This run uses the ASAP7 PDK with modified .lib files. The gates' delay, capacitance and power values were changed, so the results differ from those of the original ASAP7. The other PDK files (.lef, .gds, wire RC) are unchanged.

===== src/rtl/reg_pipe_multi_ch_sum.sv =====
// reg_pipe_multi_ch_sum
//   Elastic register pipeline that carries CHANNELS data lanes through DEPTH
//   stages. Each stage has its own valid bit, and a ready chain runs backward
//   through the stages. The output word is the full-precision unsigned sum of
//   the lanes held in the last stage.
//   Optional beat counter: define REG_PIPE_MULTI_CH_SUM_BEAT_CNT_EN to build it.
//   When the macro is undefined, beat_cnt is tied to zero.
module reg_pipe_multi_ch_sum #(
    parameter int DATA_WIDTH = 8,
    parameter int CHANNELS   = 2,
    parameter int DEPTH      = 2,
    parameter int SUM_WIDTH  = DATA_WIDTH + $clog2(CHANNELS),
    parameter int CNT_WIDTH  = 16,
    localparam int OCC_WIDTH = $clog2(DEPTH + 1)
) (
    input  logic                           clk,
    input  logic                           rst_n,
    input  logic                           flush,
    input  logic [CHANNELS*DATA_WIDTH-1:0] in_data,
    input  logic                           in_vld,
    output logic                           in_rd,
    output logic [SUM_WIDTH-1:0]           out_data,
    output logic                           out_vld,
    input  logic                           out_rd,
    output logic [OCC_WIDTH-1:0]           occupancy,
    output logic [CNT_WIDTH-1:0]           beat_cnt
);

    localparam int LANE_BITS = CHANNELS * DATA_WIDTH;

    // Zero-extend every lane to the sum width before adding, so no carry is lost.
    function automatic logic [SUM_WIDTH-1:0] lane_sum(input logic [LANE_BITS-1:0] d);
        logic [SUM_WIDTH-1:0] acc;
        acc = '0;
        for (int k = 0; k < CHANNELS; k++) begin
            acc = acc + SUM_WIDTH'(d[k*DATA_WIDTH +: DATA_WIDTH]);
        end
        return acc;
    endfunction

    logic [LANE_BITS-1:0] data_q [DEPTH];
    logic [LANE_BITS-1:0] data_d [DEPTH];
    logic [DEPTH-1:0]     vld_q;
    logic [DEPTH-1:0]     vld_d;
    logic [DEPTH:0]       rdy_s;
    logic [OCC_WIDTH-1:0] occ_q;
    logic [OCC_WIDTH-1:0] occ_d;
    logic                 in_xfer_s;
    logic                 out_xfer_s;

    // Ready ripples backward: a stage can load when it is empty or when its successor can load.
    always_comb begin
        rdy_s        = '0;
        rdy_s[DEPTH] = out_rd;
        for (int s = DEPTH - 1; s >= 0; s--) begin
            rdy_s[s] = ~vld_q[s] | rdy_s[s + 1];
        end
    end

    assign in_rd      = rdy_s[0] & ~flush;
    assign in_xfer_s  = in_vld & in_rd;
    assign out_xfer_s = vld_q[DEPTH-1] & out_rd;
    assign out_vld    = vld_q[DEPTH-1];
    assign out_data   = lane_sum(data_q[DEPTH-1]);
    assign occupancy  = occ_q;

    // Stage next-state: ready stages shift in from their predecessor, stalled stages hold, and flush drops every valid.
    always_comb begin
        data_d   = data_q;
        vld_d    = vld_q;
        data_d[0] = rdy_s[0] ? in_data : data_q[0];
        vld_d[0]  = flush ? 1'b0 : (rdy_s[0] ? in_vld : vld_q[0]);
        for (int s = 1; s < DEPTH; s++) begin
            data_d[s] = rdy_s[s] ? data_q[s-1] : data_q[s];
            vld_d[s]  = flush ? 1'b0 : (rdy_s[s] ? vld_q[s-1] : vld_q[s]);
        end
    end

    // Occupancy next-state: follows the transfer handshakes and drops to zero on flush.
    always_comb begin
        occ_d = occ_q;
        if (flush) begin
            occ_d = '0;
        end else begin
            case ({in_xfer_s, out_xfer_s})
                2'b10:   occ_d = occ_q + OCC_WIDTH'(1'b1);
                2'b01:   occ_d = occ_q - OCC_WIDTH'(1'b1);
                default: occ_d = occ_q;
            endcase
        end
    end

    // Stage and occupancy registers; reset empties the pipe and clears the data.
    always_ff @(posedge clk or negedge rst_n) begin
        if (!rst_n) begin
            for (int s = 0; s < DEPTH; s++) begin
                data_q[s] <= '0;
            end
            vld_q <= '0;
            occ_q <= '0;
        end else begin
            for (int s = 0; s < DEPTH; s++) begin
                data_q[s] <= data_d[s];
            end
            vld_q <= vld_d;
            occ_q <= occ_d;
        end
    end

`ifdef REG_PIPE_MULTI_CH_SUM_BEAT_CNT_EN
    logic [CNT_WIDTH-1:0] cnt_q;
    logic [CNT_WIDTH-1:0] cnt_d;

    // Beat counter next-state: counts output transfers, wraps naturally, and ignores flush.
    always_comb begin
        if (out_xfer_s) begin
            cnt_d = cnt_q + CNT_WIDTH'(1'b1);
        end else begin
            cnt_d = cnt_q;
        end
    end

    // Beat counter register; only reset clears it.
    always_ff @(posedge clk or negedge rst_n) begin
        if (!rst_n) begin
            cnt_q <= '0;
        end else begin
            cnt_q <= cnt_d;
        end
    end

    assign beat_cnt = cnt_q;
`else
    assign beat_cnt = '0;
`endif

endmodule


===== config.mk =====
export PLATFORM = asap7
export DESIGN_NAME = reg_pipe_multi_ch_sum
export DESIGN_NICKNAME = d
export VERILOG_FILES = /design/src/rtl/reg_pipe_multi_ch_sum.sv
export SDC_FILE = /design/constraint.sdc
export NUM_CORES = 1
export LEC_CHECK = 0
export BC_NLDM_LIB_FILES = /design/modified/asap7sc7p5t_AO_RVT_FF_nldm_211120.lib /design/modified/asap7sc7p5t_INVBUF_RVT_FF_nldm_220122.lib /design/modified/asap7sc7p5t_OA_RVT_FF_nldm_211120.lib /design/modified/asap7sc7p5t_SIMPLE_RVT_FF_nldm_211120.lib /design/modified/asap7sc7p5t_SEQ_RVT_FF_nldm_220123.lib
export BUFFER_PORTS_ARGS = -buffer_cell BUFx2_ASAP7_75t_R
export CORE_MARGIN = 1.5
export CORE_UTILIZATION = 40
export CORNER = BC
export CTS_BUF_LIST = BUFx16f_ASAP7_75t_R
export CTS_CLUSTER_DIAMETER = 50
export DETAILED_ROUTE_END_ITERATION = 10
export GPL_TIMING_DRIVEN = 0
export PLACE_DENSITY = 0.67
export SLEW_MARGIN = 20
export SYNTH_ARGS = -nofsm -noshare
export SYNTH_HDL_FRONTEND = slang
export SYNTH_SLANG_ARGS = --single-unit

===== constraint.sdc =====
# times in ps, capacitances in fF
create_clock -name clk -period 230 [get_ports clk]
set_input_delay 69 -clock clk [delete_from_list [all_inputs] [get_ports clk]]
set_output_delay 69 -clock clk [all_outputs]
set_load 5 [all_outputs]

===== asap7_excerpts/config.mk =====
# Excerpt of asap7/config.mk
# The design's config.mk overrides what is set with ?=.
export DONT_USE_CELLS          = *x1p*_ASAP7* *xp*_ASAP7*
export DONT_USE_CELLS          += SDF* ICG*
export MIN_ROUTING_LAYER       ?= M2
export MIN_CLK_ROUTING_LAYER   ?= M4
export MAX_ROUTING_LAYER       ?= M7

===== asap7_excerpts/tech.lef =====
# Excerpt of asap7/lef/asap7_tech_1x_201209.lef
LAYER M2
  TYPE ROUTING ;
  DIRECTION HORIZONTAL ;
  WIDTH 0.018 ;
  PITCH 0.045 0.036 ;
END M2
LAYER M3
  TYPE ROUTING ;
  DIRECTION VERTICAL ;
  PITCH 0.036 ;
  WIDTH 0.018 ;
END M3
LAYER M4
  TYPE ROUTING ;
  DIRECTION HORIZONTAL ;
  PITCH 0.048 ;
  WIDTH 0.024 ;
END M4
LAYER M5
  TYPE ROUTING ;
  DIRECTION VERTICAL ;
  PITCH 0.048 ;
  WIDTH 0.024 ;
END M5
LAYER M6
  TYPE ROUTING ;
  DIRECTION HORIZONTAL ;
  PITCH 0.064 ;
  WIDTH 0.032 ;
END M6
LAYER M7
  TYPE ROUTING ;
  DIRECTION VERTICAL ;
  PITCH 0.064 ;
  WIDTH 0.032 ;
  TYPE ROUTING ;
  DIRECTION VERTICAL ;
END M7
# Excerpt of asap7/lef/asap7sc7p5t_28_R_1x_220121a.lef
SITE asap7sc7p5t
  CLASS CORE ;
  SIZE 0.054 BY 0.270 ;
END asap7sc7p5t

===== asap7_excerpts/setRC.tcl =====
# Excerpt of asap7/setRC.tcl
# kohm/um and fF/um, for estimates until the routed wires are extracted.
set_layer_rc -layer M2 -resistance 4.62311E-02 -capacitance 1.84542E-01
set_layer_rc -layer M3 -resistance 3.63251E-02 -capacitance 1.53955E-01
set_layer_rc -layer M4 -resistance 2.03083E-02 -capacitance 1.89434E-01
set_layer_rc -layer M5 -resistance 1.93005E-02 -capacitance 1.71593E-01
set_layer_rc -layer M6 -resistance 1.18619E-02 -capacitance 1.76146E-01
set_layer_rc -layer M7 -resistance 1.25311E-02 -capacitance 1.47030E-01
set_wire_rc -signal -resistance 3.23151E-02 -capacitance 1.73323E-01
set_wire_rc -clock -resistance 5.13971E-02 -capacitance 1.44549E-01

===== asap7_excerpts/modified/cells.lib =====
/* modified .lib (not the original values) */
/* Excerpt of the modified library that the flow read. Cells: for some kinds of gate, the type with
   the most instances after synthesis of run 1. It also covers part of the worst setup path after
   layout of run 1. Delay tables are given for some arcs of that path, cut to the rows and columns
   near its slews and loads. Where several tables fit an arc's edges, the slowest sets its delay;
   tables that set no delay on this path are left out. The other tables are samples, cut to their
   first index points. All files have the units and conditions of the first. Other cells, attributes
   and tables are omitted. */
/* /design/modified/asap7sc7p5t_AO_RVT_FF_nldm_211120.lib (modified) */
library (asap7sc7p5t_AO_RVT_FF_nldm_211120) {
  delay_model : table_lookup;
  capacitive_load_unit (1,ff);
  leakage_power_unit : "1pW";
  time_unit : "1ps";
  voltage_unit : "1V";
  nom_voltage : 0.77;
  lu_table_template (delay_template_7x7_x1) {
    variable_1 : input_net_transition;
    variable_2 : total_output_net_capacitance;
  }
  power_lut_template (power_template_7x7_x1) {
    variable_1 : input_transition_time;
    variable_2 : total_output_net_capacitance;
  }
  cell (AO21x1_ASAP7_75t_R) {
    area : 0.08748;
    leakage_power () {
      value : 158.289;
    }
    pin (Y) {
      direction : output;
      function : "(A1 * A2) + (B)";
      max_capacitance : 46.08;
      timing () {
        related_pin : "A1";
        timing_sense : positive_unate;
        timing_type : combinational;
        cell_rise (delay_template_7x7_x1) {
          index_1 ("5, 10");
          index_2 ("0.72, 1.44");
          values ( \
            "7.50636, 8.89112", \
            "8.04084, 9.42786" \
          );
        }
      }
      internal_power () {
        related_pin : "B";
        when : "(!A1 * !A2)";
        rise_power (power_template_7x7_x1) {
          index_1 ("5, 10, 20");
          index_2 ("0.72, 1.44");
          values ( \
            "0.127054, 0.133031", \
            "0.120954, 0.125872", \
            "0.117382, 0.12184" \
          );
        }
      }
    }
    pin (A1) {
      direction : input;
      capacitance : 0.539407;
    }
    pin (A2) {
      direction : input;
      capacitance : 0.551731;
    }
    pin (B) {
      direction : input;
      capacitance : 0.551983;
    }
  }
}
/* /design/modified/asap7sc7p5t_INVBUF_RVT_FF_nldm_220122.lib (modified) */
library (asap7sc7p5t_INVBUF_RVT_FF_nldm_211120) {
  lu_table_template (delay_template_7x7_x1) {
    variable_1 : input_net_transition;
    variable_2 : total_output_net_capacitance;
  }
  power_lut_template (power_template_7x7_x1) {
    variable_1 : input_transition_time;
    variable_2 : total_output_net_capacitance;
  }
  cell (BUFx2_ASAP7_75t_R) {
    area : 0.0729;
    leakage_power () {
      value : 100.025;
    }
    pin (Y) {
      direction : output;
      function : "A";
      max_capacitance : 92.16;
      internal_power () {
        related_pin : "A";
        rise_power (power_template_7x7_x1) {
          index_1 ("5, 10");
          index_2 ("1.44, 2.88, 5.76");
          values ( \
            "0.182499, 0.190827, 0.199667", \
            "0.177036, 0.184288, 0.192703" \
          );
        }
      }
    }
    pin (A) {
      direction : input;
      capacitance : 0.559731;
    }
  }
  cell (BUFx6f_ASAP7_75t_R) {
    area : 0.1458;
    pin (Y) {
      direction : output;
      function : "A";
      max_capacitance : 184.32;
      timing () {
        related_pin : "A";
        timing_sense : positive_unate;
        timing_type : combinational;
        cell_fall (delay_template_7x7_x1) {
          index_1 ("5, 10");
          index_2 ("2.88, 5.76");
          values ( \
            "8.16347, 9.3051", \
            "9.35557, 10.4889" \
          );
        }
      }
    }
    pin (A) {
      direction : input;
      capacitance : 1.29317;
    }
  }
  cell (INVx1_ASAP7_75t_R) {
    area : 0.04374;
    leakage_power () {
      value : 36.204;
    }
    pin (Y) {
      direction : output;
      function : "!A";
      max_capacitance : 46.08;
    }
    pin (A) {
      direction : input;
      capacitance : 0.690553;
    }
  }
  cell (INVx2_ASAP7_75t_R) {
    area : 0.05832;
    pin (Y) {
      direction : output;
      function : "!A";
      max_capacitance : 92.16;
      timing () {
        related_pin : "A";
        timing_sense : negative_unate;
        timing_type : combinational;
        cell_fall (delay_template_7x7_x1) {
          index_1 ("5, 10, 20, 40");
          index_2 ("1.44, 2.88, 5.76");
          values ( \
            "4.29529, 5.95624, 9.20554", \
            "5.36534, 7.39225, 10.7103", \
            "6.74673, 9.45182, 13.585", \
            "8.46693, 12.1227, 17.6413" \
          );
        }
      }
    }
    pin (A) {
      direction : input;
      capacitance : 1.33365;
    }
  }
}
/* /design/modified/asap7sc7p5t_OA_RVT_FF_nldm_211120.lib (modified) */
library (asap7sc7p5t_OA_RVT_FF_nldm_211120) {
  lu_table_template (delay_template_7x7_x1) {
    variable_1 : input_net_transition;
    variable_2 : total_output_net_capacitance;
  }
  cell (OA21x2_ASAP7_75t_R) {
    area : 0.10206;
    leakage_power () {
      value : 220.211;
    }
    pin (Y) {
      direction : output;
      function : "(A1 * B) + (A2 * B)";
      max_capacitance : 92.16;
      timing () {
        related_pin : "A2";
        timing_sense : positive_unate;
        timing_type : combinational;
        cell_rise (delay_template_7x7_x1) {
          index_1 ("5, 10");
          index_2 ("1.44, 2.88");
          values ( \
            "16.2793, 18.9965", \
            "17.7541, 20.4708" \
          );
        }
      }
    }
    pin (A1) {
      direction : input;
      capacitance : 0.643091;
    }
    pin (A2) {
      direction : input;
      capacitance : 0.67443;
    }
    pin (B) {
      direction : input;
      capacitance : 0.661774;
    }
  }
}
/* /design/modified/asap7sc7p5t_SIMPLE_RVT_FF_nldm_211120.lib (modified) */
library (asap7sc7p5t_SIMPLE_RVT_FF_nldm_250407) {
  lu_table_template (delay_template_7x7) {
    variable_1 : input_net_transition;
    variable_2 : total_output_net_capacitance;
  }
  cell (AND2x2_ASAP7_75t_R) {
    area : 0.08748;
    cell_leakage_power : 139.826;
    leakage_power () {
      value : 139.826;
    }
    pin (Y) {
      direction : output;
      function : "(A * B)";
      max_capacitance : 92.16;
      timing () {
        related_pin : "A";
        timing_sense : positive_unate;
        timing_type : combinational;
        cell_rise (delay_template_7x7) {
          index_1 ("5, 10, 20");
          index_2 ("1.44, 2.88");
          values ( \
            "8.79588, 10.302", \
            "9.38298, 10.8877", \
            "10.4308, 11.9434" \
          );
        }
      }
    }
    pin (A) {
      direction : input;
      capacitance : 0.639046;
    }
    pin (B) {
      direction : input;
      capacitance : 0.652022;
    }
  }
  cell (FAx1_ASAP7_75t_R) {
    area : 0.20412;
    pin (CON) {
      direction : output;
      function : "(!A * !B) + (!A * !CI) + (!B * !CI)";
      max_capacitance : 46.08;
      timing () {
        related_pin : "B";
        timing_sense : negative_unate;
        timing_type : combinational;
        when : "(!A * CI)";
        cell_rise (delay_template_7x7) {
          index_1 ("10, 20");
          index_2 ("1.44, 2.88, 5.76");
          values ( \
            "18.7928, 25.8012, 39.5563", \
            "21.5357, 28.5945, 42.4276" \
          );
        }
      }
    }
    pin (SN) {
      direction : output;
      function : "(A * B * !CI) + (A * !B * CI) + (!A * B * CI) + (!A * !B * !CI)";
      max_capacitance : 46.08;
    }
    pin (A) {
      direction : input;
      capacitance : 2.06371;
    }
    pin (B) {
      direction : input;
      capacitance : 2.2644;
    }
    pin (CI) {
      direction : input;
      capacitance : 1.6678;
    }
  }
  cell (MAJx2_ASAP7_75t_R) {
    area : 0.13122;
    cell_leakage_power : 309.776;
    leakage_power () {
      value : 309.776;
    }
    pin (Y) {
      direction : output;
      function : "(A * B) + (A * C) + (B * C)";
      max_capacitance : 92.16;
    }
    pin (A) {
      direction : input;
      capacitance : 0.66669;
    }
    pin (B) {
      direction : input;
      capacitance : 1.26321;
    }
    pin (C) {
      direction : input;
      capacitance : 1.08783;
    }
  }
  cell (NAND2x1_ASAP7_75t_R) {
    area : 0.08748;
    cell_leakage_power : 132.171;
    leakage_power () {
      value : 132.171;
    }
    pin (Y) {
      direction : output;
      function : "(!A) + (!B)";
      max_capacitance : 46.08;
      timing () {
        related_pin : "A";
        timing_sense : negative_unate;
        timing_type : combinational;
        cell_rise (delay_template_7x7) {
          index_1 ("5, 10, 20");
          index_2 ("0.72, 1.44");
          values ( \
            "5.27336, 6.6349", \
            "6.38791, 7.75758", \
            "8.36012, 9.98981" \
          );
        }
      }
    }
    pin (A) {
      direction : input;
      capacitance : 1.1653;
    }
    pin (B) {
      direction : input;
      capacitance : 1.16699;
    }
  }
  cell (NOR2x1_ASAP7_75t_R) {
    area : 0.08748;
    cell_leakage_power : 60.5522;
    leakage_power () {
      value : 60.5522;
    }
    pin (Y) {
      direction : output;
      function : "(!A * !B)";
      max_capacitance : 46.08;
      timing () {
        related_pin : "A";
        timing_sense : negative_unate;
        timing_type : combinational;
        cell_rise (delay_template_7x7) {
          index_1 ("5, 10, 20");
          index_2 ("0.72, 1.44, 2.88");
          values ( \
            "5.07968, 6.49394, 9.26006", \
            "5.9921, 7.4515, 10.2315", \
            "7.16759, 8.9076, 11.9966" \
          );
        }
      }
    }
    pin (A) {
      direction : input;
      capacitance : 0.91513;
    }
    pin (B) {
      direction : input;
      capacitance : 0.92752;
    }
  }
  cell (OR2x2_ASAP7_75t_R) {
    area : 0.08748;
    cell_leakage_power : 226.414;
    leakage_power () {
      value : 226.414;
    }
    pin (Y) {
      direction : output;
      function : "(A) + (B)";
      max_capacitance : 92.16;
      timing () {
        related_pin : "A";
        timing_sense : positive_unate;
        timing_type : combinational;
        cell_rise (delay_template_7x7) {
          index_1 ("5, 10, 20");
          index_2 ("1.44, 2.88, 5.76");
          values ( \
            "14.7122, 17.1382, 21.4148", \
            "16.3197, 18.7394, 23.024", \
            "19.3495, 21.7691, 26.0423" \
          );
        }
      }
    }
    pin (A) {
      direction : input;
      capacitance : 0.453554;
    }
    pin (B) {
      direction : input;
      capacitance : 0.451913;
    }
  }
  cell (TIEHIx1_ASAP7_75t_R) {
    area : 0.04374;
    cell_leakage_power : 1.17619;
    leakage_power () {
      value : 1.17619;
    }
    pin (H) {
      direction : output;
      function : "1";
    }
  }
  cell (XNOR2x2_ASAP7_75t_R) {
    area : 0.16038;
    pin (Y) {
      direction : output;
      function : "(A * B) + (!A * !B)";
      max_capacitance : 92.16;
      timing () {
        related_pin : "B";
        timing_sense : negative_unate;
        timing_type : combinational;
        when : "!A";
        cell_fall (delay_template_7x7) {
          index_1 ("10, 20, 40");
          index_2 ("1.44, 2.88");
          values ( \
            "14.6833, 16.1593", \
            "15.7721, 17.2489", \
            "17.2786, 18.7418" \
          );
        }
      }
    }
    pin (A) {
      direction : input;
      capacitance : 1.23375;
    }
    pin (B) {
      direction : input;
      capacitance : 1.15635;
    }
  }
  cell (XOR2x2_ASAP7_75t_R) {
    area : 0.16038;
    cell_leakage_power : 380.105;
    leakage_power () {
      value : 380.105;
    }
    pin (Y) {
      direction : output;
      function : "(A * !B) + (!A * B)";
      max_capacitance : 92.16;
    }
    pin (A) {
      direction : input;
      capacitance : 1.13524;
    }
    pin (B) {
      direction : input;
      capacitance : 1.23318;
    }
  }
}
/* /design/modified/asap7sc7p5t_SEQ_RVT_FF_nldm_220123.lib (modified) */
library (asap7sc7p5t_SEQ_RVT_FF_nldm_220123) {
  lu_table_template (delay_template_7x7) {
    variable_1 : input_net_transition;
    variable_2 : total_output_net_capacitance;
  }
  power_lut_template (passive_power_template_7x1) {
    variable_1 : input_transition_time;
  }
  cell (DFFASRHQNx1_ASAP7_75t_R) {
    area : 0.37908;
    leakage_power () {
      value : 432.823;
    }
    pin (QN) {
      direction : output;
      function : "IQN";
      max_capacitance : 46.08;
      timing () {
        related_pin : "CLK";
        timing_sense : non_unate;
        timing_type : rising_edge;
        cell_rise (delay_template_7x7) {
          index_1 ("5, 10, 20");
          index_2 ("1.44, 2.88, 5.76");
          values ( \
            "24.2855, 27.7832, 33.59", \
            "25.2006, 28.7, 34.5056", \
            "26.8255, 30.3247, 36.1321" \
          );
        }
      }
    }
    pin (CLK) {
      direction : input;
      capacitance : 0.407553;
      internal_power () {
        when : "(!D * !RESETN * !SETN * !QN)";
        rise_power (passive_power_template_7x1) {
          index_1 ("5, 10, 20");
          values ( \
            "0.277635, 0.273618, 0.269727" \
          );
        }
      }
    }
    pin (D) {
      direction : input;
      capacitance : 0.504977;
    }
    pin (RESETN) {
      direction : input;
      capacitance : 0.650356;
    }
    pin (SETN) {
      direction : input;
      capacitance : 0.943213;
    }
    ff (IQN,IQNN) {
      clear : "!SETN";
      clocked_on : "CLK";
      next_state : "!D";
      preset : "!RESETN";
    }
  }
}

The following results are with the modified .lib, not the original.
# Use of the excerpt's cells after synthesis of run 1
synth_cell_usage:
  columns: ["cell_type", "count", "total_area_um2"]
  rows:
  - ["DFFASRHQNx1", 36, 13.647]
  - ["BUFx2", 23, 1.677]
  - ["AO21x1", 18, 1.575]
  - ["NOR2x1", 18, 1.575]
  - ["AND2x2", 17, 1.487]
  - ["INVx1", 9, 0.394]
  - ["XOR2x2", 7, 1.123]
  - ["XNOR2x2", 6, 0.962]
  - ["MAJx2", 6, 0.787]
  - ["OA21x2", 5, 0.510]
  - ["NAND2x1", 5, 0.437]
  - ["OR2x2", 5, 0.437]
  - ["FAx1", 1, 0.204]
  - ["TIEHIx1", 1, 0.044]
  - ["other types (11)", 30, 3.455]
  - ["all cells", 187, 28.314]

# Cell delays on the worst setup path of the routed design of run 1
# Extracted parasitics: loads include the wires, and delays are computed at the effective capacitance, not at the whole load.
layout_launch:
  path_kind: "register -> output"
  launch_clock_arrival_ps: 21.0
layout_arcs:
  columns: ["cell_type", "arc", "edges", "input_wire_delay_ps", "input_transition_ps", "load_fF", "arc_delay_ps"]
  rows:
  - ["DFFASRHQNx1", "CLK->QN", "rise->rise", 0.0, 4.9, 2.74, 27.4]
  - ["INVx2", "A->Y", "rise->fall", 0.1, 16.1, 3.14, 8.9]
  - ["FAx1", "B->CON", "fall->rise", 0.2, 11.3, 1.77, 20.7]
  - ["MAJx2", "A->Y", "rise->rise", 0.1, 32.5, 0.76, 20.9]
  - ["MAJx2", "A->Y", "rise->rise", 0.1, 7.0, 1.64, 16.4]
  - ["OA21x2", "A2->Y", "rise->rise", 0.2, 9.2, 2.47, 19.4]
  - ["XNOR2x2", "B->Y", "rise->fall", 0.2, 12.6, 1.35, 14.8]
  - ["BUFx6f", "A->Y", "fall->fall", 0.1, 4.8, 5.21, 8.7]
layout_capture:
  t_arrival_ps: 159.8
  t_required_ps: 161.0
  path_slack_ps: 1.2

The following results are with the modified .lib, not the original.
==> parameters.txt, run 1 <==
Parameter                              Value

Min path
  Worst hold path class ... flip-flop to flip-flop
  Hold path endpoint ... data_q[3]
  Hold path cells ... 1
  Worst hold path startpoint ... data_q[19]

Synth
  Top FF cell, synth ... DFFASRHQNx1_ASAP7_75t_R
  Ys async rst share ... 100.0%
  Synthesized area divided by synthesized cell count ... 0.1514 um^2
  Number of distinct library cells after synthesis ... 25
  Largest cells by area after synthesis ... DFFASRHQNx1_ASAP7_75t_R 48%, AOI21x1_ASAP7_75t_R 7.0%, BUFx2_ASAP7_75t_R 5.9%
  Post-synth top area share ... 48.20%
  Total standard cell area after synthesis ... 28.31 um^2
  Most numerous cell types in the synthesized netlist ... 36 x DFFASRHQNx1_ASAP7_75t_R, 23 x BUFx2_ASAP7_75t_R, 18 x AO21x1_ASAP7_75t_R, 18 x NOR2x1_ASAP7_75t_R
  Most common cell in the netlist ... DFFASRHQNx1_ASAP7_75t_R
  Warnings from Yosys ... 1
  Cell accounting for the most synthesized area ... DFFASRHQNx1_ASAP7_75t_R
  Register bit total from synthesis ... 36
  Synthesized instance count ... 187
  Share of synthesized area occupied by flip-flops and latches ... 48.20%

Routing
  Via total after detailed routing ... 1807
  Number of nets with antenna violations after detailed routing ... 0
  Routed wire length ... 485 um
  Via density ... 5.207
  Number of search-and-repair iterations in the first detailed-routing pass ... 3
  DRC violation count after routing ... 0
  Initial drt markers ... 30
  Detail-routed net length per standard cell ... 1.398 um

Global routing
  GRT Total Usage ... 4.822%
  First-pass GRT wire length ... 819 um
  M2 capacity usage during global routing ... 9.970%
  Routing usage on M4 ... 2.032%
  Largest net degree at the start of global routing ... 37
  Gr ovfl total ... 0
  M3 layer usage reported by global route ... 9.118%
  Number of global-route vias before repair ... 1730
  Most congested layer reported by global routing ... M2

Power
  Ratio of total power to cell area ... 17330 mW/mm^2
  Largest vdd supply drop ... 4.633 mV
  Leakage power ... 33.85 nW

Clock network
  CTS sink count ... 36
  CTS HTree Levels ... 2
  Clock-pin slew of the registers on the worst-case setup and hold paths ... 5 ps
  TritonCTS clock tree ... built
  CTS max path bufs ... 2
  Root buf cell ... BUFx16f_ASAP7_75t_R
  Worst skew pair latency ... 21 ps
  Clock buffer count from CTS ... 5

Die
  Starting Density ... 41.76%
  Placeable core area ... 67.80 um^2
  Die Footprint ... 130.3 um^2
  Cell row count ... 30
  Die Wd ... 11.41 um
  Chip Height ... 11.41 um
  Total I/O pin count ... 50

Timing
  Post-route minimum period ... 228.8 ps
  Final Setup Violations ... 0
  TNS Setup ... 0 ps
  Worst hold slack across all endpoints ... 21.87 ps
  Setup clock skew after layout ... 1.218 ps
  Slew margin rel. ... 78.48%
  Max Clk Rate ... 4.371 GHz
  Setup repair after global routing missed its margin ... yes
  Number of slew-limit violations in the final report ... 0
  Worst-Margin Slew ... 68.86 ps
  Ratio of final minimum period to clock period ... 99.48%
  Hold Fails Final Rpt ... 0

Placed design
  Count of buffers inserted at the top-level ports ... 33
  Gp weighted congestion ... 0.5225
  Half-perimeter wire length after detailed placement ... 378.7 um
  Total placed cells including tap cells ... 330

Setup path
  Worst r2r path cells ... 5
  CP Class ... flip-flop to output port
  R2R Path End ... data_q[27]
  Worst Path Arrival ... 160 ps
  R2R Path Start ... vld_q[1]
  Worst endpoint required time ... 161 ps
  Worst setup startpoint ... data_q[1]
  Capturing element type of the critical path ... output port
  R2R setup slack ... 111 ps
  Critical-path maximum fanout ... 3
  Category of the worst setup path launch point ... flip-flop

Run status
  Outcome ... finished, final reports clean

Final layout
  Utilization of the core after routing ... 55.08%
  Share of cells above drive strength 1 ... 42.86%
  Nets ... 308
  Area Overhead vs Synth ... 31.88%
  Total inserted antenna cells ... 0
  Final instance count without filler cells ... 347

Run
  Count of max-cap constraint violations ... 0
## worst max path at each step
stage	endpoint	slack, ps
after CTS	out_data[6]	-4
after floorplan	out_data[8]	18
after detailed placement	in_rd	3
after global routing	out_data[8]	-3
final	out_data[6]	1
after global placement	in_rd	3
## flip-flops by register name, indices dropped and copies added, names as in the netlist
signal     cells
data_q        32
occupancy      2
vld_q          2
## per-layer routing
metal / wire length [um] / vias up
M1: - / 733
M3: 232 / 95
M6: 0 / 0
M2: 181 / 951
M7: 0 / -
M4: 42 / 28
M5: 30 / 0
## stage by stage
step | instance area (um^2) | power (mW) | setup WS, ps
after floorplan | 30.50 | 0.3452 | 18.38
after global placement | 34.66 | 0.3827 | 3.064
after detailed placement | 34.66 | 0.3841 | 2.846
after CTS | 37.15 | 0.6476 | -3.723
after global routing | 37.34 | 0.6678 | -3.253
final | 37.34 | 0.6472 | 1.201
## where the power goes
part	internal [mW]	total, mW	switching, mW
Sequential	0.173	0.193	0.0196
Combinational	0.0986	0.202	0.103
Clock	0.164	0.253	0.0883
Total	0.436	0.647	0.211
## worst max-delay path, stage by stage (launching register included)
cell and delay, ps:
DFFASRHQNx1_ASAP7_75t_R 27, INVx2_ASAP7_75t_R 9, FAx1_ASAP7_75t_R 21, MAJx2_ASAP7_75t_R 21, MAJx2_ASAP7_75t_R 16, OA21x2_ASAP7_75t_R 19, XNOR2x2_ASAP7_75t_R 15, BUFx6f_ASAP7_75t_R 9
## final cells by class
cell class | count | area, um^2
tie cells | 52 | 2.274
fillers | 381 | 30.46
repair buffers | 43 | 3.368
plain buffers | 22 | 1.604
well taps | 60 | 1.750
clock buffers | 5 | 1.604
flip-flops and latches | 36 | 13.65
multi-input cells | 117 | 12.51
inverters | 9 | 0.4228
clock inverters | 3 | 0.1604
## layout by cell type, fill, tap and decap left out, drive strengths merged, types with 12 or more instances in the layout
master	netlist	final
NOR2	18	18
AOI21	17	17
TIEHI	1	36
DFFASRHQN	36	36
BUF	23	70
INV	9	12
TIELO	1	16
AND2	17	17
AO21	18	18
## timing repair
item                                   4_1_cts  5_1_grt
hold buffers                                 0        0
endpoints found under the hold margin        0        0
pin swaps                                    5        3
gates resized for setup                      6        0
setup endpoints to repair                    3        5
setup buffers                                7        3
## cell families (layout without fill, tap and decap cells)
kind of cell | Yosys count | after routing | share of synthesized area [%]
AOI/OAI and AO/OA | 46 | 46 | 17.20
xor gates and xnor gates | 14 | 14 | 7.981
adders and majority gates | 7 | 7 | 3.502
buffers and inverters | 32 | 82 | 7.312
DFF | 36 | 36 | 48.20
other | 2 | 52 | 0.3090
and+or+nand+nor | 50 | 50 | 15.50
No activity file was read; power rests on OpenSTA's default activity.
==> run 2: changes to the inputs <==
CTS_BUF_LIST = BUFx8_ASAP7_75t_R   (was BUFx16f_ASAP7_75t_R)
The following results are with the modified .lib, not the original.
==> parameters.txt, run 2 (synthesis gave the netlist of run 1 again) <==
Parameter                              Value

Run status
  Outcome ... complete, but fails checks (was finished, final reports clean)
  Violations in the final reports ... setup timing

Clock network
  CTS sink count ... 36 (unchanged)
  Clock-pin slew of the registers on the worst-case setup and hold paths ... 7 ps (was 5 ps)
  Clock buffer count from CTS ... 5 (unchanged)
  TritonCTS clock tree ... built (unchanged)
  CTS max path bufs ... 2 (unchanged)
  Root buf cell ... BUFx8_ASAP7_75t_R (was BUFx16f_ASAP7_75t_R)
  Worst skew pair latency ... 25 ps (was 21 ps)
  CTS HTree Levels ... 2 (unchanged)

Routing
  Via density ... 5.123 (was 5.207)
  Routed wire length ... 477 um (was 485 um)
  Top sig layer ... M5 (unchanged)
  DRT M2 WL ... 181 um (unchanged)
  Detail-routed net length per standard cell ... 1.367 um (was 1.398 um)
  Via total after detailed routing ... 1788 (was 1807)
  DRC violation count after routing ... 0 (unchanged)
  Wire length on M4 ... 38 um (was 42 um)
  Detail Route M3 WL ... 226 um (was 232 um)
  Initial drt markers ... 44 (was 30)
  Number of search-and-repair iterations in the first detailed-routing pass ... 3 (unchanged)
  Number of nets with antenna violations after detailed routing ... 0 (unchanged)

Die
  Total I/O pin count ... 50 (unchanged)
  Cell row count ... 30 (unchanged)
  Die Footprint ... 130.3 um^2 (unchanged)
  Starting Density ... 41.76% (unchanged)
  Placeable core area ... 67.80 um^2 (unchanged)
  Die Wd ... 11.41 um (unchanged)
  Chip Height ... 11.41 um (unchanged)

Setup path
  Category of the worst setup path launch point ... flip-flop (unchanged)
  Critical-path maximum fanout ... 3 (unchanged)
  R2R Path Start ... vld_q[1] (unchanged)
  Worst endpoint required time ... 161 ps (about the same)
  Worst Path Arrival ... 164 ps (was 160 ps)
  CP Class ... flip-flop to output port (unchanged)
  Worst setup startpoint ... data_q[1] (unchanged)
  Capturing element type of the critical path ... output port (unchanged)

Placed design
  Gp weighted congestion ... 0.5225 (unchanged)
  Count of buffers inserted at the top-level ports ... 33 (unchanged)
  Placement-stage worst setup slack ... 2.846 ps (unchanged)
  Half-perimeter wire length after detailed placement ... 378.7 um (unchanged)
  Total placed cells including tap cells ... 330 (unchanged)
  Post-Place Cell Area ... 34.66 um^2 (unchanged)

Global routing
  GRT Total Usage ... 4.712% (was 4.822%)
  Gr ovfl total ... 0 (unchanged)
  Number of global-route vias before repair ... 1732 (was 1730)
  Largest net degree at the start of global routing ... 37 (unchanged)
  First-pass GRT wire length ... 807 um (was 819 um)

Timing
  Worst hold slack across all endpoints ... 21.85 ps (was 21.87 ps)
  Hold Fails Final Rpt ... 0 (unchanged)
  Slew margin rel. ... 75.26% (was 78.48%)
  Post-route minimum period ... 232.5 ps (was 228.8 ps)
  Final Setup Violations ... 2 (was 0)
  Post-layout worst setup margin ... -2.517 ps (was 1.201 ps)
  Max Clk Rate ... 4.301 GHz (was 4.371 GHz)
  Ratio of final minimum period to clock period ... 101.1% (was 99.48%)
  Setup clock skew after layout ... 1.022 ps (was 1.218 ps)
  Number of slew-limit violations in the final report ... 0 (unchanged)
  TNS Setup ... -5.011 ps (was 0 ps)
  Setup repair after global routing missed its margin ... yes (unchanged)
  Worst-Margin Slew ... 79.16 ps (was 68.86 ps)

Power
  Proportion of power drawn by combinational gates ... 36.2% (was 31.2%)
  Ratio of total power to cell area ... 15380 mW/mm^2 (was 17330 mW/mm^2)
  Internal power ... 0.3730 mW (was 0.4362 mW)
  Largest vdd supply drop ... 3.285 mV (was 4.633 mV)
  Net switching power ... 0.1953 mW (was 0.2110 mW)
  Leakage power ... 33.21 nW (was 33.85 nW)
  Switching fraction of total power ... 34.36% (was 32.60%)
  Part of the total power dissipated in sequential elements ... 33.8% (was 29.8%)
  Clock power share ... 30.0% (was 39.0%)
  Total power of the final layout ... 0.5683 mW (was 0.6472 mW)

Final layout
  Final instance count without filler cells ... 349 (was 347)
  Area Overhead vs Synth ... 30.49% (was 31.88%)
  Cell area after layout ... 36.95 um^2 (was 37.34 um^2)
  Area used by sequential logic in the layout ... 13.65 um^2 (unchanged)
  Nets ... 310 (was 308)
  Utilization of the core after routing ... 54.49% (was 55.08%)
  Number of flip-flops under the largest register name ... 32 (unchanged)
  Most common cell after layout, fill and taps aside ... BUFx2_ASAP7_75t_R (unchanged)
  Area of the multi-input gates ... 12.51 um^2 (unchanged)
  Commonest cells after routing, fill and taps aside ... 51 x BUFx2_ASAP7_75t_R, 36 x DFFASRHQNx1_ASAP7_75t_R, 36 x TIEHIx1_ASAP7_75t_R (was 53 x BUFx2_ASAP7_75t_R, 36 x DFFASRHQNx1_ASAP7_75t_R, 36 x TIEHIx1_ASAP7_75t_R)
  Number of fill cells ... 387 (was 381)
  Register name with the most flops ... data_q (unchanged)
  Total inserted antenna cells ... 0 (unchanged)
  Share of cells above drive strength 1 ... 43.60% (was 42.86%)

Run
  Count of max-cap constraint violations ... 0 (unchanged)

Min path
  Worst hold path class ... flip-flop to flip-flop (unchanged)
  Worst hold path startpoint ... data_q[20] (was data_q[19])
## run 2: cell types whose count changed in the layout (fill, tap and decap cells not counted)
cell	previous run	this run
BUFx2_ASAP7_75t_R	53	51
BUFx16f_ASAP7_75t_R	5	0
BUFx3_ASAP7_75t_R	11	15
INVx1_ASAP7_75t_R	8	7
BUFx8_ASAP7_75t_R	0	6
## run 2: power groups by stage
stage          Sequential, mW  Combinational (mW)  Clock (mW)
2_1_floorplan           0.193               0.152           0
3_3_place_gp            0.195               0.187           0
3_5_place_dp            0.196               0.188           0
4_1_cts                 0.192               0.203       0.172
5_1_grt                 0.193               0.215       0.179
6_report                0.192               0.206       0.171
## run 2: final timing paths
check                         endpoint  slack, ps  cells after the start
hold / removal               data_q[4]         22                      1
setup / recovery           out_data[6]         -3                      7
hold reg to reg              data_q[4]         22                      1
max in group asynchronous   data_q[13]        155                      1
min in group asynchronous   data_q[23]         55                      1
setup reg to reg            data_q[27]        111                      5
## run 2: layout make-up
| class | instances | area share, % |
|---|---|---|
| multi-input cells | 117 | 33.86 |
| tie cells | 52 | 6.156 |
| clock buffers | 6 | 2.841 |
| flip-flops and latches | 36 | 36.94 |
| repair buffers | 45 | 9.669 |
| clock inverters | 2 | 0.3157 |
| well taps | 60 | 4.736 |
| inverters | 9 | 1.144 |
| plain buffers | 22 | 4.341 |
## run 2: worst max-delay path: stages (launching register included)
cell and delay, ps:
DFFASRHQNx1_ASAP7_75t_R 28, INVx2_ASAP7_75t_R 9, FAx1_ASAP7_75t_R 21, MAJx2_ASAP7_75t_R 21
MAJx2_ASAP7_75t_R 16, OA21x2_ASAP7_75t_R 19, XNOR2x2_ASAP7_75t_R 15, BUFx6f_ASAP7_75t_R 9
## run 2: timing repair
action / CTS / global route
resized for setup: 6 / 2
hold buffers: 0 / 0
gates cloned: 0 / 0
setup buffers: 9 / 3
setup endpoints to repair: 3 / 6
pin swaps: 6 / 4
## run 2: layer usage
| metal | vias to the layer above | GRT usage [%] |
|---|---|---|
| M7 | - | 0 |
| M6 | 0 | 0 |
| M5 | 0 | 2.620 |
| M4 | 27 | 1.853 |
| M3 | 80 | 8.889 |
| M2 | 944 | 9.836 |
| M1 | 737 | - |
==> run 3: changes to the inputs <==
CAP_MARGIN = 20   (was not set)
MAX_ROUTING_LAYER = M5   (was not set)
The following results are with the modified .lib, not the original.
==> parameters.txt, run 3 (synthesis gave the netlist of run 1 again) <==
Parameter                              Value

Placed design
  Half-perimeter wire length after detailed placement ... 378.7 um (unchanged)
  Count of buffers inserted at the top-level ports ... 33 (unchanged)
  Post-Place Cell Area ... 34.66 um^2 (unchanged)
  Gp weighted congestion ... 0.5154 (was 0.5225)
  Placement-stage worst setup slack ... 2.799 ps (was 2.846 ps)

Routing
  DRC violation count after routing ... 0 (unchanged)
  Routed wire length ... 479 um (was 477 um)
  Number of search-and-repair iterations in the first detailed-routing pass ... 2 (was 3)
  Via total after detailed routing ... 1817 (was 1788)
  Detail-routed net length per standard cell ... 1.372 um (was 1.367 um)
  Initial drt markers ... 34 (was 44)
  Detail Route M3 WL ... 218 um (was 226 um)
  Wire length on M4 ... 30 um (was 38 um)
  Number of nets with antenna violations after detailed routing ... 0 (unchanged)
  Via density ... 5.206 (was 5.123)
  DRT M2 WL ... 191 um (was 181 um)

Timing
  Max Clk Rate ... 4.304 GHz (was 4.301 GHz)
  Ratio of final minimum period to clock period ... 101.0% (was 101.1%)
  Setup clock skew after layout ... 1.154 ps (was 1.022 ps)
  Post-route minimum period ... 232.3 ps (was 232.5 ps)
  Worst hold slack across all endpoints ... 21.95 ps (was 21.85 ps)
  Hold Fails Final Rpt ... 0 (unchanged)
  Worst-Margin Slew ... 70.99 ps (was 79.16 ps)
  Final Setup Violations ... 2 (unchanged)
  Number of slew-limit violations in the final report ... 0 (unchanged)
  Slew margin rel. ... 77.81% (was 75.26%)
  Setup repair after global routing missed its margin ... yes (unchanged)
  Post-layout worst setup margin ... -2.344 ps (was -2.517 ps)

Setup path
  Family with the most delay on the worst path ... adder cells (unchanged)
  Most common cell on crit path ... MAJx2_ASAP7_75t_R (unchanged)
  Critical-path maximum fanout ... 3 (unchanged)
  Worst endpoint required time ... 161 ps (about the same)
  R2R Path Start ... vld_q[1] (unchanged)
  Worst Path Arrival ... 163 ps (was 164 ps)
  Worst setup startpoint ... data_q[1] (unchanged)
  Category of the worst setup path launch point ... flip-flop (unchanged)
  Master of the slowest instance on the critical path ... DFFASRHQNx1_ASAP7_75t_R (unchanged)
  Combined buffer and inverter count along the critical path ... 2 (unchanged)
  Cell chain of the critical path ... INVx2 -> FAx1 -> MAJx2 -> MAJx2 -> OA21x2 -> OAI21x1 -> BUFx3 (was INVx2 -> FAx1 -> MAJx2 -> MAJx2 -> OA21x2 -> XNOR2x2 -> BUFx6f)
  Max incr delay on CP ... 28 ps (about the same)
  CP Class ... flip-flop to output port (unchanged)
  Capturing element type of the critical path ... output port (unchanged)

Global routing
  M2 capacity usage during global routing ... 10.30% (was 9.836%)
  Number of global-route vias before repair ... 1755 (was 1732)
  First-pass GRT wire length ... 804 um (was 807 um)
  Largest net degree at the start of global routing ... 37 (unchanged)
  Most congested layer reported by global routing ... M2 (unchanged)
  M3 layer usage reported by global route ... 8.522% (was 8.889%)
  Gr ovfl total ... 0 (unchanged)
  Routing usage on M4 ... 1.375% (was 1.853%)
  GRT Total Usage ... 6.144% (was 4.712%)

Power
  Internal power ... 0.3730 mW (about the same)
  Part of the total power dissipated in sequential elements ... 33.8% (about the same)
  Largest vdd supply drop ... 3.327 mV (was 3.285 mV)
  Proportion of power drawn by combinational gates ... 36.1% (was 36.2%)
  Ratio of total power to cell area ... 15400 mW/mm^2 (was 15380 mW/mm^2)
  Clock power share ... 30.1% (was 30.0%)
  Net switching power ... 0.1958 mW (was 0.1953 mW)
  Switching fraction of total power ... 34.42% (was 34.36%)
  Leakage power ... 33.21 nW (unchanged)

Clock network
  Root buf cell ... BUFx8_ASAP7_75t_R (unchanged)
  CTS max path bufs ... 2 (unchanged)
  Number of buffers inserted for hold repair after clock tree synthesis ... 0 (unchanged)
  CTS HTree Levels ... 2 (unchanged)
  Clock-pin slew of the registers on the worst-case setup and hold paths ... 7 ps (about the same)
  CTS sink count ... 36 (unchanged)
  TritonCTS clock tree ... built (unchanged)
  Worst skew pair latency ... 25 ps (about the same)
  Clock buffer count from CTS ... 5 (unchanged)

Final layout
  Share of cells above drive strength 1 ... 43.60% (unchanged)
  Most common cell after layout, fill and taps aside ... BUFx2_ASAP7_75t_R (unchanged)
  Total inserted antenna cells ... 0 (unchanged)
  Utilization of the core after routing ... 54.49% (unchanged)
  Commonest cells after routing, fill and taps aside ... 51 x BUFx2_ASAP7_75t_R, 36 x DFFASRHQNx1_ASAP7_75t_R, 36 x TIEHIx1_ASAP7_75t_R (unchanged)
  Number of flip-flops under the largest register name ... 32 (unchanged)
  Nets ... 310 (unchanged)
  Cell area after layout ... 36.95 um^2 (unchanged)
  Area Overhead vs Synth ... 30.49% (unchanged)
  Register name with the most flops ... data_q (unchanged)

Run status
  Outcome ... complete, but fails checks (unchanged)
  Violations in the final reports ... setup timing (unchanged)

Die
  Chip Height ... 11.41 um (unchanged)
  Placeable core area ... 67.80 um^2 (unchanged)
  Die Footprint ... 130.3 um^2 (unchanged)
  Die Wd ... 11.41 um (unchanged)
  Total I/O pin count ... 50 (unchanged)
  Cell row count ... 30 (unchanged)
  Starting Density ... 41.76% (unchanged)

Min path
  Worst hold path class ... flip-flop to flip-flop (unchanged)
  Worst hold path startpoint ... data_q[19] (was data_q[20])

Run
  Count of max-cap constraint violations ... 0 (unchanged)
## run 3: cell counts in the layout (fill, tap and decap cells not counted)
No cell type changed its count.
## run 3: power by group through the flow
stage | Combinational [mW] | Clock (mW) | Sequential (mW)
detailed placement | 0.188 | 0 | 0.196
CTS | 0.203 | 0.172 | 0.192
global placement | 0.187 | 0 | 0.195
floorplan | 0.152 | 0 | 0.193
global route | 0.215 | 0.179 | 0.193
finish | 0.206 | 0.171 | 0.192
## run 3: routing by layer
metal | vias up | part of all wire [%]
M7 | - | 0
M6 | 0 | 0
M5 | 0 | 8.1
M4 | 27 | 6.3
M3 | 89 | 46
M2 | 963 | 40
M1 | 738 | -
## run 3: cell type report
| type | count | area [um^2] |
|---|---|---|
| plain buffers | 22 | 1.604 |
| clock buffers | 6 | 1.050 |
| clock inverters | 2 | 0.1166 |
| fillers | 387 | 30.85 |
| inverters | 9 | 0.4228 |
| multi-input cells | 117 | 12.51 |
| flip-flops and latches | 36 | 13.65 |
| well taps | 60 | 1.750 |
| tie cells | 52 | 2.274 |
| repair buffers | 45 | 3.572 |
## run 3: stage by stage
step	cells	total power, mW	TNS, ps
3_5_place_dp	330	0.3841	0
6_report	349	0.5689	-4.653
2_1_floorplan	237	0.3452	0
4_1_cts	347	0.5677	-12.66
5_1_grt	349	0.5874	-12.07
3_3_place_gp	330	0.3827	0
## run 3: what timing repair did
item / 4_1_cts / 5_1_grt
setup buffers: 9 / 3
endpoints found under the setup margin: 3 / 6
pin swaps: 6 / 4
gates resized for setup: 6 / 2
## run 3: path summary, 6_finish.rpt
| check | end | cells after the start | slack, ps |
|---|---|---|---|
| setup / recovery | out_data[8] | 7 | -2 |
| hold / removal | data_q[3] | 1 | 22 |
| setup reg to reg | data_q[19] | 5 | 112 |
| hold reg to reg | data_q[3] | 1 | 22 |
| max in group asynchronous | data_q[1] | 1 | 158 |
| min in group asynchronous | data_q[23] | 1 | 58 |
